--- config.mk ---
export PLATFORM = ihp-sg13g2
export DESIGN_NAME = instruction_fetch_unit
export DESIGN_NICKNAME = d
export VERILOG_FILES = /design/src/rtl/instruction_fetch_unit_pkg.sv /design/src/rtl/instruction_fetch_unit_pc_reg.sv /design/src/rtl/instruction_fetch_unit.sv
export SDC_FILE = /design/constraint.sdc
export NUM_CORES = 1
export LEC_CHECK = 0
export ABC_CLOCK_PERIOD_IN_PS = 3500
export BUFFER_PORTS_ARGS = -buffer_cell sg13g2_buf_2
export CAP_MARGIN = 25
export CORE_ASPECT_RATIO = 0.6
export CORE_MARGIN = 30
export CORE_UTILIZATION = 35
export DETAILED_ROUTE_END_ITERATION = 8
export MAX_ROUTING_LAYER = Metal4
export PLACE_DENSITY = 0.61
export RECOVER_POWER = 100
export SYNTH_ARGS = -nofsm -noshare
export SYNTH_HDL_FRONTEND = slang
export SYNTH_HIERARCHICAL = 1
export SYNTH_SLANG_ARGS = --single-unit
--- constraint.sdc ---
create_clock -name clk -period 3.5 [get_ports clk]
set_clock_uncertainty 0.2 [all_clocks]
set_input_delay 0.7 -clock clk [delete_from_list [all_inputs] [get_ports clk]]
set_output_delay 0.7 -clock clk [all_outputs]
set_load 0.05 [all_outputs]
--- src/rtl/instruction_fetch_unit_pkg.sv ---
`default_nettype none
// ============================================================================
// Module   : instruction_fetch_unit_pkg
// Brief    : Opcode constants, NOP encoding and fetch FSM states.
// Revision : 1.0
// ============================================================================
package instruction_fetch_unit_pkg;

    localparam logic [6:0]  OPC_ITYPE  = 7'b0010011;
    localparam logic [6:0]  OPC_LOAD   = 7'b0000011;
    localparam logic [6:0]  OPC_STORE  = 7'b0100011;
    localparam logic [6:0]  OPC_BRANCH = 7'b1100011;

    localparam logic [31:0] NOP_INSTR  = 32'h0000_0013;

    typedef enum logic [1:0] {
        ST_REQ  = 2'd0,
        ST_WAIT = 2'd1,
        ST_DROP = 2'd2,
        ST_HOLD = 2'd3
    } fetch_state_e;

endpackage
`default_nettype wire

--- src/rtl/instruction_fetch_unit_pc_reg.sv ---
`default_nettype none
// ============================================================================
// Module   : fetch_pc_reg
// Brief    : Program counter with reset value, +4 step and word-aligned load.
// Revision : 1.0
// ============================================================================
module fetch_pc_reg #(
    parameter int              XLEN     = 32,
    parameter logic [XLEN-1:0] RESET_PC = '0
) (
    input  logic            clk,
    input  logic            rst,
    input  logic            inc,
    input  logic            load,
    input  logic [XLEN-1:0] load_pc,
    output logic [XLEN-1:0] pc
);

    logic [XLEN-1:0] r_pc;
    logic [XLEN-1:0] w_load_aligned;

    // Low two bits are cleared so the PC is always word aligned.
    assign w_load_aligned = load_pc & ~(XLEN'(3));

    always_ff @(posedge clk) begin
        if (rst) begin
            r_pc <= RESET_PC;
        end else if (load) begin
            r_pc <= w_load_aligned;
        end else if (inc) begin
            r_pc <= r_pc + XLEN'(4);
        end
    end

    assign pc = r_pc;

endmodule
`default_nettype wire

--- src/rtl/instruction_fetch_unit.sv ---
`default_nettype none
// ============================================================================
// Module   : instruction_fetch_unit
// Brief    : Single-outstanding fetch stage with redirect and stale-response drop.
// Revision : 1.0
// ============================================================================
module instruction_fetch_unit
    import instruction_fetch_unit_pkg::*;
#(
    parameter logic [31:0] RESET_PC = 32'h0000_0000,
    parameter int          XLEN     = 32
) (
    input  logic            clk,
    input  logic            rst,
    output logic            imem_req_valid,
    input  logic            imem_req_ready,
    output logic [XLEN-1:0] imem_req_addr,
    input  logic            imem_rsp_valid,
    input  logic [XLEN-1:0] imem_rsp_data,
    input  logic            redirect_valid,
    input  logic [XLEN-1:0] redirect_pc,
    output logic            dec_valid,
    input  logic            dec_ready,
    output logic [XLEN-1:0] dec_instruction,
    output logic [6:0]      dec_opcode,
    output logic [XLEN-1:0] dec_pc
);

    fetch_state_e    r_state;
    fetch_state_e    w_state_next;
    logic [XLEN-1:0] w_pc;
    logic            w_pc_inc;
    logic            w_dec_load;
    logic            r_dec_valid;
    logic [XLEN-1:0] r_dec_instruction;
    logic [6:0]      r_dec_opcode;
    logic [XLEN-1:0] r_dec_pc;

    fetch_pc_reg #(
        .XLEN     (XLEN),
        .RESET_PC (RESET_PC)
    ) u_pc_reg (
        .clk     (clk),
        .rst     (rst),
        .inc     (w_pc_inc),
        .load    (redirect_valid),
        .load_pc (redirect_pc),
        .pc      (w_pc)
    );

    // Gated combinationally so a soon-to-be-replaced PC never reaches memory.
    assign imem_req_valid = (r_state == ST_REQ) && !redirect_valid && !rst;
    assign imem_req_addr  = w_pc;

    always_ff @(posedge clk) begin
        if (rst) begin
            r_state <= ST_REQ;
        end else begin
            r_state <= w_state_next;
        end
    end

    always_comb begin
        w_state_next = r_state;
        w_pc_inc     = 1'b0;
        w_dec_load   = 1'b0;
        if (redirect_valid) begin
            // A response arriving alongside the redirect is the one being discarded.
            unique case (r_state)
                ST_REQ:  w_state_next = ST_REQ;
                ST_WAIT: w_state_next = imem_rsp_valid ? ST_REQ : ST_DROP;
                ST_DROP: w_state_next = imem_rsp_valid ? ST_REQ : ST_DROP;
                ST_HOLD: w_state_next = ST_REQ;
                default: w_state_next = ST_REQ;
            endcase
        end else begin
            unique case (r_state)
                ST_REQ: begin
                    if (imem_req_valid && imem_req_ready) begin
                        w_state_next = ST_WAIT;
                    end
                end
                ST_WAIT: begin
                    if (imem_rsp_valid) begin
                        w_dec_load   = 1'b1;
                        w_state_next = ST_HOLD;
                    end
                end
                ST_DROP: begin
                    if (imem_rsp_valid) begin
                        w_state_next = ST_REQ;
                    end
                end
                ST_HOLD: begin
                    if (r_dec_valid && dec_ready) begin
                        w_pc_inc     = 1'b1;
                        w_state_next = ST_REQ;
                    end
                end
                default: w_state_next = ST_REQ;
            endcase
        end
    end

    always_ff @(posedge clk) begin
        if (rst) begin
            r_dec_valid       <= 1'b0;
            r_dec_instruction <= NOP_INSTR;
            r_dec_opcode      <= OPC_ITYPE;
            r_dec_pc          <= RESET_PC;
        end else if (redirect_valid) begin
            r_dec_valid <= 1'b0;
        end else if (w_dec_load) begin
            r_dec_valid       <= 1'b1;
            r_dec_instruction <= imem_rsp_data;
            r_dec_opcode      <= imem_rsp_data[6:0];
            r_dec_pc          <= w_pc;
        end else if (w_pc_inc) begin
            r_dec_valid <= 1'b0;
        end
    end

    assign dec_valid       = r_dec_valid;
    assign dec_instruction = r_dec_instruction;
    assign dec_opcode      = r_dec_opcode;
    assign dec_pc          = r_dec_pc;

endmodule
`default_nettype wire

Yosys cells after proc, flatten, opt, wreduce, memory -nomap -nowiden:

Cells that the tools add are included.

* $add $sub $neg: 1
* $mul: 0
* divide/modulo/power cells: 0
* magnitude comparators: 0
* equality and inequality tests: 7
* shift operators: 0
* multiplexer cells: 18
* bitwise operators: 1
* reductions and logical operators: 14

Operator list (number)
* $mux W32: 2
* $add A32 B3 Y32 const B: 1
* $mux W2: 6
* $ne A3 B3 Y1 const B: 3
* $mux W1: 8
* $pmux W2 S4: 1
* $reduce_or A2 Y1: 3
* $eq A2 B2 Y1 const B: 2
* $logic_and A1 B1 Y1: 4
* $pmux W2 S2: 1
* $reduce_and A4 Y1: 1
* $reduce_bool A2 Y1: 2
* $ne A3 B2 Y1 const B: 1
* $eq A2 B1 Y1 const B: 1
* $logic_not A1 Y1: 2
* $logic_not A2 Y1: 1
* $reduce_and A2 Y1: 1
* $not A1 Y1: 1

* register bits: 106
* latch bits: 0
* RAM bits: 0
* memory bits (read-only): 0
* input port bits: 70
* output and inout bits: 105
* word-level logic and storage cells: 48
* memories kept: 0

Longest topological paths before layout:

Gate-level depths: netlist (run 1).

* depth after elaboration: 7
* gate-level depth with buffers: 10
* depth with buffers taken out: 6

By module:

The synthesis (run 1) kept the hierarchy.

Modules (own cells, without submodules)
* instruction_fetch_unit: times used 1, cells an instance 324, area each 5753.3 um^2, seq. area each 3282.2 um^2
* fetch_pc_reg: times used 1, cells an instance 247, area each 3567.1 um^2, seq. area each 1469.7 um^2

Least setup slack after synthesis (run 1):

No wires, ideal clock.

* path kind: input-to-output
* start: in rst
* end: out imem_req_valid
* data arrival time: 1.570 ns
* required time: 2.600 ns
* path slack: 1.030 ns
* cell stages on the path: 3
* buffers on the path: 2
* cells stage by stage: buf_1 > buf_1 > nor4_1

* word-level cells in the longest chain between the ends: 2

Ends and longest elaborated chain
* start: declaration: line instruction_fetch_unit.sv:14 `input logic rst,`
* $logic_not A1 Y1: line instruction_fetch_unit.sv:52 `assign imem_req_valid = (r_state == ST_REQ) && !redirect_valid && !rst;`
* $logic_and A1 B1 Y1: line instruction_fetch_unit.sv:52
* end: declaration: line instruction_fetch_unit.sv:15 `output logic imem_req_valid,`

Every way passes these cells.

Final worst setup path (run 1):

* start: in dec_ready
* end: reg u_pc_reg.r_pc[25], in the netlist u_pc_reg/pc[25]

* word-level cells in the longest chain between the ends: 5

Ends and longest elaborated chain
* start: declaration: line instruction_fetch_unit.sv:23 `input logic dec_ready,`
* $logic_and A1 B1 Y1: line instruction_fetch_unit.sv:95 `if (r_dec_valid && dec_ready) begin`
* $mux W1: line instruction_fetch_unit.sv:95
* $mux W1: line instruction_fetch_unit.sv:77 `unique case (r_state)`
* $mux W1: line instruction_fetch_unit.sv:67 `if (redirect_valid) begin`
* net w_pc_inc: line instruction_fetch_unit.sv:32 `logic w_pc_inc;`
* $reduce_bool A2 Y1 (no line)
* end signal: assignment: line instruction_fetch_unit_pc_reg.sv:29 `r_pc <= w_load_aligned;`
* end signal: assignment: line instruction_fetch_unit_pc_reg.sv:31 `r_pc <= r_pc + XLEN'(4);`
* end: declaration: line instruction_fetch_unit_pc_reg.sv:19 `logic [XLEN-1:0] r_pc;`

The timed path passes the listed nets, and every way through them passes these cells.
A chain may end at the register's enable or synchronous reset.

==> results.sh, run 1 <==
export IMPL_path_clk_slew_ps=30
export IMPL_p_sw_share_pct=19.3
export IMPL_die_area_um2=50500
export IMPL_port_buffers=170
export IMPL_max_freq_ghz=0.355
export IMPL_cp_required_ps=3460
export IMPL_area_delta_synth_final_pct=29.5
export IMPL_status="finished, violations left"
export IMPL_vias=4990
export IMPL_clk_latency_ps=300
export IMPL_period_minus_slack_ps=2820
export IMPL_end_kind="flop"
export IMPL_io_pins=175
export IMPL_gp_congestion=0.700
export IMPL_path_class="in -> reg"
export IMPL_grt_overflow=0
export IMPL_grt_max_degree=17
export IMPL_finalHoldViolations=0
export IMPL_switching_power_uw=547
export IMPL_drv_fanout=1
export IMPL_drt_total_wl_um=25900
export IMPL_worstMarginPinSlew_ps=681
export IMPL_post_drt_wl_per_cell_um=29.3
export IMPL_die_width_um=271
export IMPL_rsz0062_at_grt="no"
export IMPL_internal_power_uw=2290
export IMPL_synth_compound_area_share_pct=17.8
export IMPL_cts_resized=0
export IMPL_final_util_pct=46.0
export IMPL_reg2reg_to="u_pc_reg/pc[25]"
export IMPL_critPathMaxFanout=8
export IMPL_syn_inst=571
export IMPL_drcViolationCount=0
export IMPL_pwr_share_comb_pct=7.7
export IMPL_setup_worst_path_start="dec_ready"
export IMPL_ir_drop_mv=2.38
export IMPL_floorplan_initialDensity_pct=35.5
export IMPL_antenna_left=0
export IMPL_placed_area_um2=11500
export IMPL_rows=33
export IMPL_critical_path_arrival_ps=2770
export IMPL_postCtsSetupBuffers=0
export IMPL_min_path_type="reg -> reg"
export IMPL_via_per_inst=5.65
export IMPL_antenna_found_initial=0
export IMPL_violations="fanout limit"
export IMPL_cts_path_max_buffers=2
export IMPL_synth_simple_gate_area_share_pct=21.4
export IMPL_postLayoutCellArea_um2=12100
export IMPL_drt_iter0_drc=205
export IMPL_synth_seq_cells=97
export IMPL_tns_ps=0
export IMPL_ys_seq_area_share_pct=51.0
export IMPL_fin_nets=940
export IMPL_maxSlewHeadroom_pct=72.8
export IMPL_taps=0
export IMPL_synth_xor_area_share_pct=1.56
export IMPL_core_um2=26200
export IMPL_powerDensity_nw_per_um2=235
export IMPL_cts_hold_buf=0
export IMPL_cts_root_buf="buf_8"
export IMPL_setup_viol=0
export IMPL_period_share_pct=80.4
export IMPL_cts_tree="built"
export IMPL_first_global_vias=5222
export IMPL_firstDrtPassIters=4
export IMPL_synthFlopType="dfrbpq_1"
export IMPL_cts_max_level=4
export IMPL_cts_sinks=97
export IMPL_p_total_uw=2840
export IMPL_place_hpwl_um=21400
export IMPL_netlist_area_um2=9320
export IMPL_pwr_share_seq_pct=54.9
export IMPL_r2r_start="r_state[0]"
export IMPL_syn_avg_cell_area_um2=16.3
export IMPL_synthDistinctLibCells=31
export IMPL_diodes=0
export IMPL_power_share_clock_pct=37.4
export IMPL_cp_start_kind="input pin"
export IMPL_rr_worst_depth=9
export IMPL_die_h_um=186
export IMPL_grtUsageTotal_pct=9.36
export IMPL_grt_pass1_wl_um=38200
export IMPL_drv_slew=0
export IMPL_leakagePower_uw=0.916
export IMPL_cap_violations=0
export IMPL_endpoint="u_pc_reg/pc[25]"
export IMPL_synth_comb_area_leader="simple AND/OR/NAND/NOR gates"
export IMPL_numCtsBuffers=17
export IMPL_synth_area_mux_share_pct=0.195
export IMPL_final_layout_size_suffix_gt1_share_pct=9.29
export IMPL_r2r_slack_ps=940
export IMPL_ys_warn_count=4
cell usage after synthesis, drive strengths merged, types with 5 or more instances:
master | instances | area, um2
a21o | 5 | 63.5
a21oi | 92 | 835
and4 | 15 | 218
buf | 62 | 651
dfrbpq | 97 | 4750
inv | 15 | 81.6
nand2 | 22 | 160
nand3 | 75 | 680
nand3b | 5 | 63.5
nand4 | 12 | 131
nor2 | 17 | 123
nor2b | 5 | 52.6
nor3 | 16 | 145
nor4 | 22 | 272
o21ai | 75 | 680
or2 | 12 | 109
xnor2 | 7 | 102
power groups by stage:
stage               combinational, uW  clock (uW)  sequential [uW]
global placement                  225           0             1570
detailed placement                227           0             1570
floorplan                         105           0             1610
finish                            219        1060             1560
global route                      242        1120             1560
CTS                               227        1080             1560
kinds of logic after synthesis:
logic type,after synthesis
flops,97
buf+inv,77
simple gates,205
other cells,3
compound gates,178
mux,1
xor+xnor,10
flip-flops by register name, summed over array words and instances (netlist names):
name             cells
dec_valid            1
dec_pc              32
dec_instruction     32
u_pc_reg/pc         30
r_state              2
routing by layer:
layer	up-vias	share of wire, %	global-route usage [%]	wire length (um)
Metal1	2649	-	-	-
Metal5	-	0	-	0
Metal4	0	1.2	0	315
Metal2	2268	51	15.7	13100
Metal3	73	48	11.7	12500
critical path, stage by stage:
cell	delay [ps]
buf_1	90
nand4_1	130
nor2_1	230
nand4_1	180
buf_1	170
nor4_1	590
buf_1	280
buf_1	180
a21oi_1	90
nor4_1	140
cells in the final DEF, fill, tap and decap left out, types with 7 or more instances in the layout:
master      n
and4_1     15
or2_1      12
a21oi_1    92
nand3_1    75
nand2_1    22
nor3_1     16
inv_1      30
dfrbpq_1   97
buf_16     16
xnor2_1     7
o21ai_1    75
buf_1     183
nor2_1     17
nor4_1     21
buf_2      63
tiehi      97
nand4_1    12
worst min-delay path by stage:
stage	start	to	slack, ps	cells after the start
finish	dec_instruction[19]	dec_instruction[19]	100	2
floorplan	r_state[0]	r_state[0]	140	2
global placement	dec_instruction[24]	dec_instruction[24]	100	2
global route	dec_pc[21]	dec_pc[21]	120	2
CTS	dec_instruction[22]	dec_instruction[22]	110	2
detailed placement	dec_instruction[22]	dec_instruction[22]	100	2
per-stage QoR:
step                instances  hold WS (ps)  setup WS (ps)
floorplan                 667           142           1030
global placement          851          96.1            681
detailed placement        851          97.9            692
CTS                       883           107           1020
global route              883           118            395
finish                    883           103            684
layout make-up:
class / instances / area, um2
inverter: 15 / 81.6
multi-input combinational: 394 / 3790
clock inverter: 15 / 81.6
tie: 99 / 719
clock buffer: 17 / 749
sequential: 97 / 4750
timing repair buffer: 246 / 1900
fill: 1701 / 14200
(Power assumes the default switching activity.)
==> run 2, diff against run 1 <==
Settings changed: ABC_AREA set to 1, ABC_CLOCK_PERIOD_IN_PS 3500 to 2400, PLACE_DENSITY 0.61 to 0.64.
Clock period 3.5 ns to 2.4 ns, I/O delays scaled along.
==> results.sh, run 2 <==
export IMPL_via_per_inst=5.02
export IMPL_firstDrtPassIters=5
export IMPL_cp_start_kind="flop"
export IMPL_gp_congestion=0.687
export IMPL_final_cell_mix="buf_1 (178), inv_1 (104), a21oi_1 (98)"
export IMPL_leakagePower_uw=0.780
export IMPL_end_kind="flop"
export IMPL_path_clk_slew_ps=30
export IMPL_yosysMostFrequentCell="a21oi_1"
export IMPL_core_um2=23400
export IMPL_dp_cells=821
export IMPL_synth_area_leaders="dfrbpq_1 (56%), a21oi_1 (11%), o21ai_1 (7.0%)"
export IMPL_floorplan_initialDensity_pct=36.0
export IMPL_wl_metal3_um=9950
export IMPL_drt_iter0_drc=184
export IMPL_antenna_left=0
export IMPL_netlist_area_um2=8430
export IMPL_cp_required_ps=2360
export IMPL_grt_max_degree=17
export IMPL_period_share_pct=101
export IMPL_numCtsBuffers=17
export IMPL_post_drt_wl_per_cell_um=25.4
export IMPL_worstMarginPinSlew_ps=343
export IMPL_critPathSlowestCell="dfrbpq_2"
export IMPL_cts_max_level=4
export IMPL_synth_top_cell_area_share_pct=56.4
export IMPL_drcViolationCount=0
export IMPL_final_layout_size_suffix_gt1_share_pct=13.1
export IMPL_grt_overflow=0
export IMPL_syn_inst=538
export IMPL_die_h_um=180
export IMPL_ys_seq_area_share_pct=56.4
export IMPL_crit_family="simple AND/OR/NAND/NOR gates"
export IMPL_crit_path_cell_trace="nand3_1 -> nor3_2 -> nand4_1 -> buf_2 -> nor3_2 -> buf_2 -> nand4_1 -> buf_2 -> nor3_2 -> nand4_1 -> nor3_2 -> nand4_1 -> nor3_2 -> buf_8 -> nand3_1 -> nand2_1 -> nand2_1 -> a21oi_1"
export IMPL_min_path_type="reg -> reg"
export IMPL_setup_ws_ps=-34.4
export IMPL_path_class="reg -> reg"
export IMPL_first_global_vias=4824
export IMPL_taps=0
export IMPL_setup_worst_path_start="u_pc_reg/pc[3]"
export IMPL_max_freq_ghz=0.411
export IMPL_critical_path_arrival_ps=2400
export IMPL_cpMostUsedCell="nor3_2"
export IMPL_cts_root_buf="buf_8"
export IMPL_yosysTopAreaCell="dfrbpq_1"
export IMPL_finalHoldViolations=0
export IMPL_r2r_start="u_pc_reg/pc[3]"
export IMPL_vias=4445
export IMPL_maxSlewHeadroom_pct=86.3
export IMPL_path_buf_inv=4
export IMPL_clk_latency_ps=300
export IMPL_rsz0062_at_grt="yes"
export IMPL_ir_drop_mv=7.44
export IMPL_period_minus_slack_ps=2430
export IMPL_rows=31
export IMPL_wl_metal4_um=261
export IMPL_final_common_cell="buf_1"
export IMPL_fin_nets=943
export IMPL_synthDistinctLibCells=23
export IMPL_synthFlopType="dfrbpq_1"
export IMPL_port_buffers=170
export IMPL_diodes=0
export IMPL_hold_start="dec_pc[12]"
export IMPL_place_hpwl_um=18100
export IMPL_drv_fanout=1
export IMPL_highest_layer="Metal4"
export IMPL_cts_path_max_buffers=2
export IMPL_grt_pass1_wl_um=33600
export IMPL_cts_sinks=97
export IMPL_cap_violations=0
export IMPL_synthTopCellsByCount="a21oi_1 (98), dfrbpq_1 (97), inv_1 (89), o21ai_1 (65), nand3_1 (32)"
export IMPL_grtUsageTotal_pct=8.68
export IMPL_max_stage_delay_ps=180
export IMPL_drt_total_wl_um=22500
export IMPL_powerDensity_nw_per_um2=354
export IMPL_antenna_found_initial=0
export IMPL_setup_viol=4
export IMPL_violations="fanout limit, setup timing"
export IMPL_ys_warn_count=4
export IMPL_syn_avg_cell_area_um2=15.7
export IMPL_cts_hold_buf=0
export IMPL_drv_slew=0
export IMPL_synth_seq_cells=97
export IMPL_cts_tree="built"
export IMPL_io_pins=175
export IMPL_fin_cells=886
export IMPL_critPathMaxFanout=6
export IMPL_status="finished, violations left"
export IMPL_whs_ps=81.7
export IMPL_area_delta_synth_final_pct=38.8
export IMPL_die_width_um=260
export IMPL_final_util_pct=50.0
export IMPL_wl_metal2_um=12300
export IMPL_die_area_um2=46900
run 2: cell types whose count changed in the layout (fill, tap and decap cells not counted), sizes merged, moves of 6 or more:
| cell | before | now |
|---|---|---|
| inv | 30 | 105 |
| a22oi | 3 | 29 |
| o21ai | 75 | 65 |
| and4 | 15 | 0 |
| nand4 | 12 | 5 |
| buf | 263 | 278 |
| xnor2 | 7 | 1 |
| nand3 | 75 | 32 |
| or2 | 12 | 0 |
| nand2 | 22 | 29 |
| a21oi | 92 | 98 |
| nand2b | 2 | 18 |
| nor4 | 22 | 1 |
| nor3 | 16 | 8 |
run 2: metrics by stage:
| step | power [uW] | cell area (um2) | setup slack (ps) | setup TNS, ps |
|---|---|---|---|---|
| floorplan | 2520 | 9130 | -281 | -1360 |
| finish | 4150 | 11700 | -34.4 | -116 |
| global route | 4270 | 11700 | -264 | -1490 |
| detailed placement | 2640 | 10800 | -53.1 | -76.4 |
| global placement | 2640 | 10800 | -0.320 | -0.320 |
| CTS | 4200 | 11800 | 6.62 | 0 |
run 2: metal layers:
metal	GRT usage, %	up-vias
Metal3	10.3	52
Metal1	-	2453
Metal2	15.3	1940
Metal5	-	-
Metal4	0.0451	0
run 2: path summary, 6_finish.rpt:
| check | endpoint | slack, ps | cells after the start |
|---|---|---|---|
| max | u_pc_reg/pc[29] | -30 | 18 |
| min | dec_pc[12] | 80 | 2 |
| max reg2reg | u_pc_reg/pc[29] | -30 | 18 |
| min reg2reg | dec_pc[12] | 80 | 2 |
run 2: report_power, final:
part,switching [uW],internal [uW]
registers,31.9,2260
clock network,517,1020
logic,230,94.2
total,778,3370
run 2: cells by family (layout without fill, tap and decap cells):
group | Yosys count | count (layout) | share of synthesized area [%]
and+or+nand+nor | 114 | 114 | 12.1
DFF | 97 | 97 | 56.4
AOI/OAI and AO/OA | 192 | 192 | 21.3
xor gates and xnor gates | 1 | 1 | 0.172
buffers and inverters | 131 | 383 | 9.86
other | 3 | 99 | 0.258
run 2: timing repair:
action                                  in CTS  in global routing
setup buffers                               35                  9
pin swaps                                    4                 13
hold endpoints to repair                     0                  0
endpoints found under the setup margin       5                 15
resized for setup                            1                 11
run 2: worst reg2reg max path, delay by kind of cell, from the launching register on:
kind	cells	stage delay, ps
DFF	1	180
and+or+nand+nor	13	1410
AOI/OAI and AO/OA	1	70
buffers and inverters	4	450
run 2: cell type report:
class	instances	area, um2
sequential	97	4760
tie	99	719
multi-input combinational	307	2840
fill	1447	11700
timing repair buffer	261	2060
inverter	90	492
clock buffer	17	749
clock inverter	15	81.6
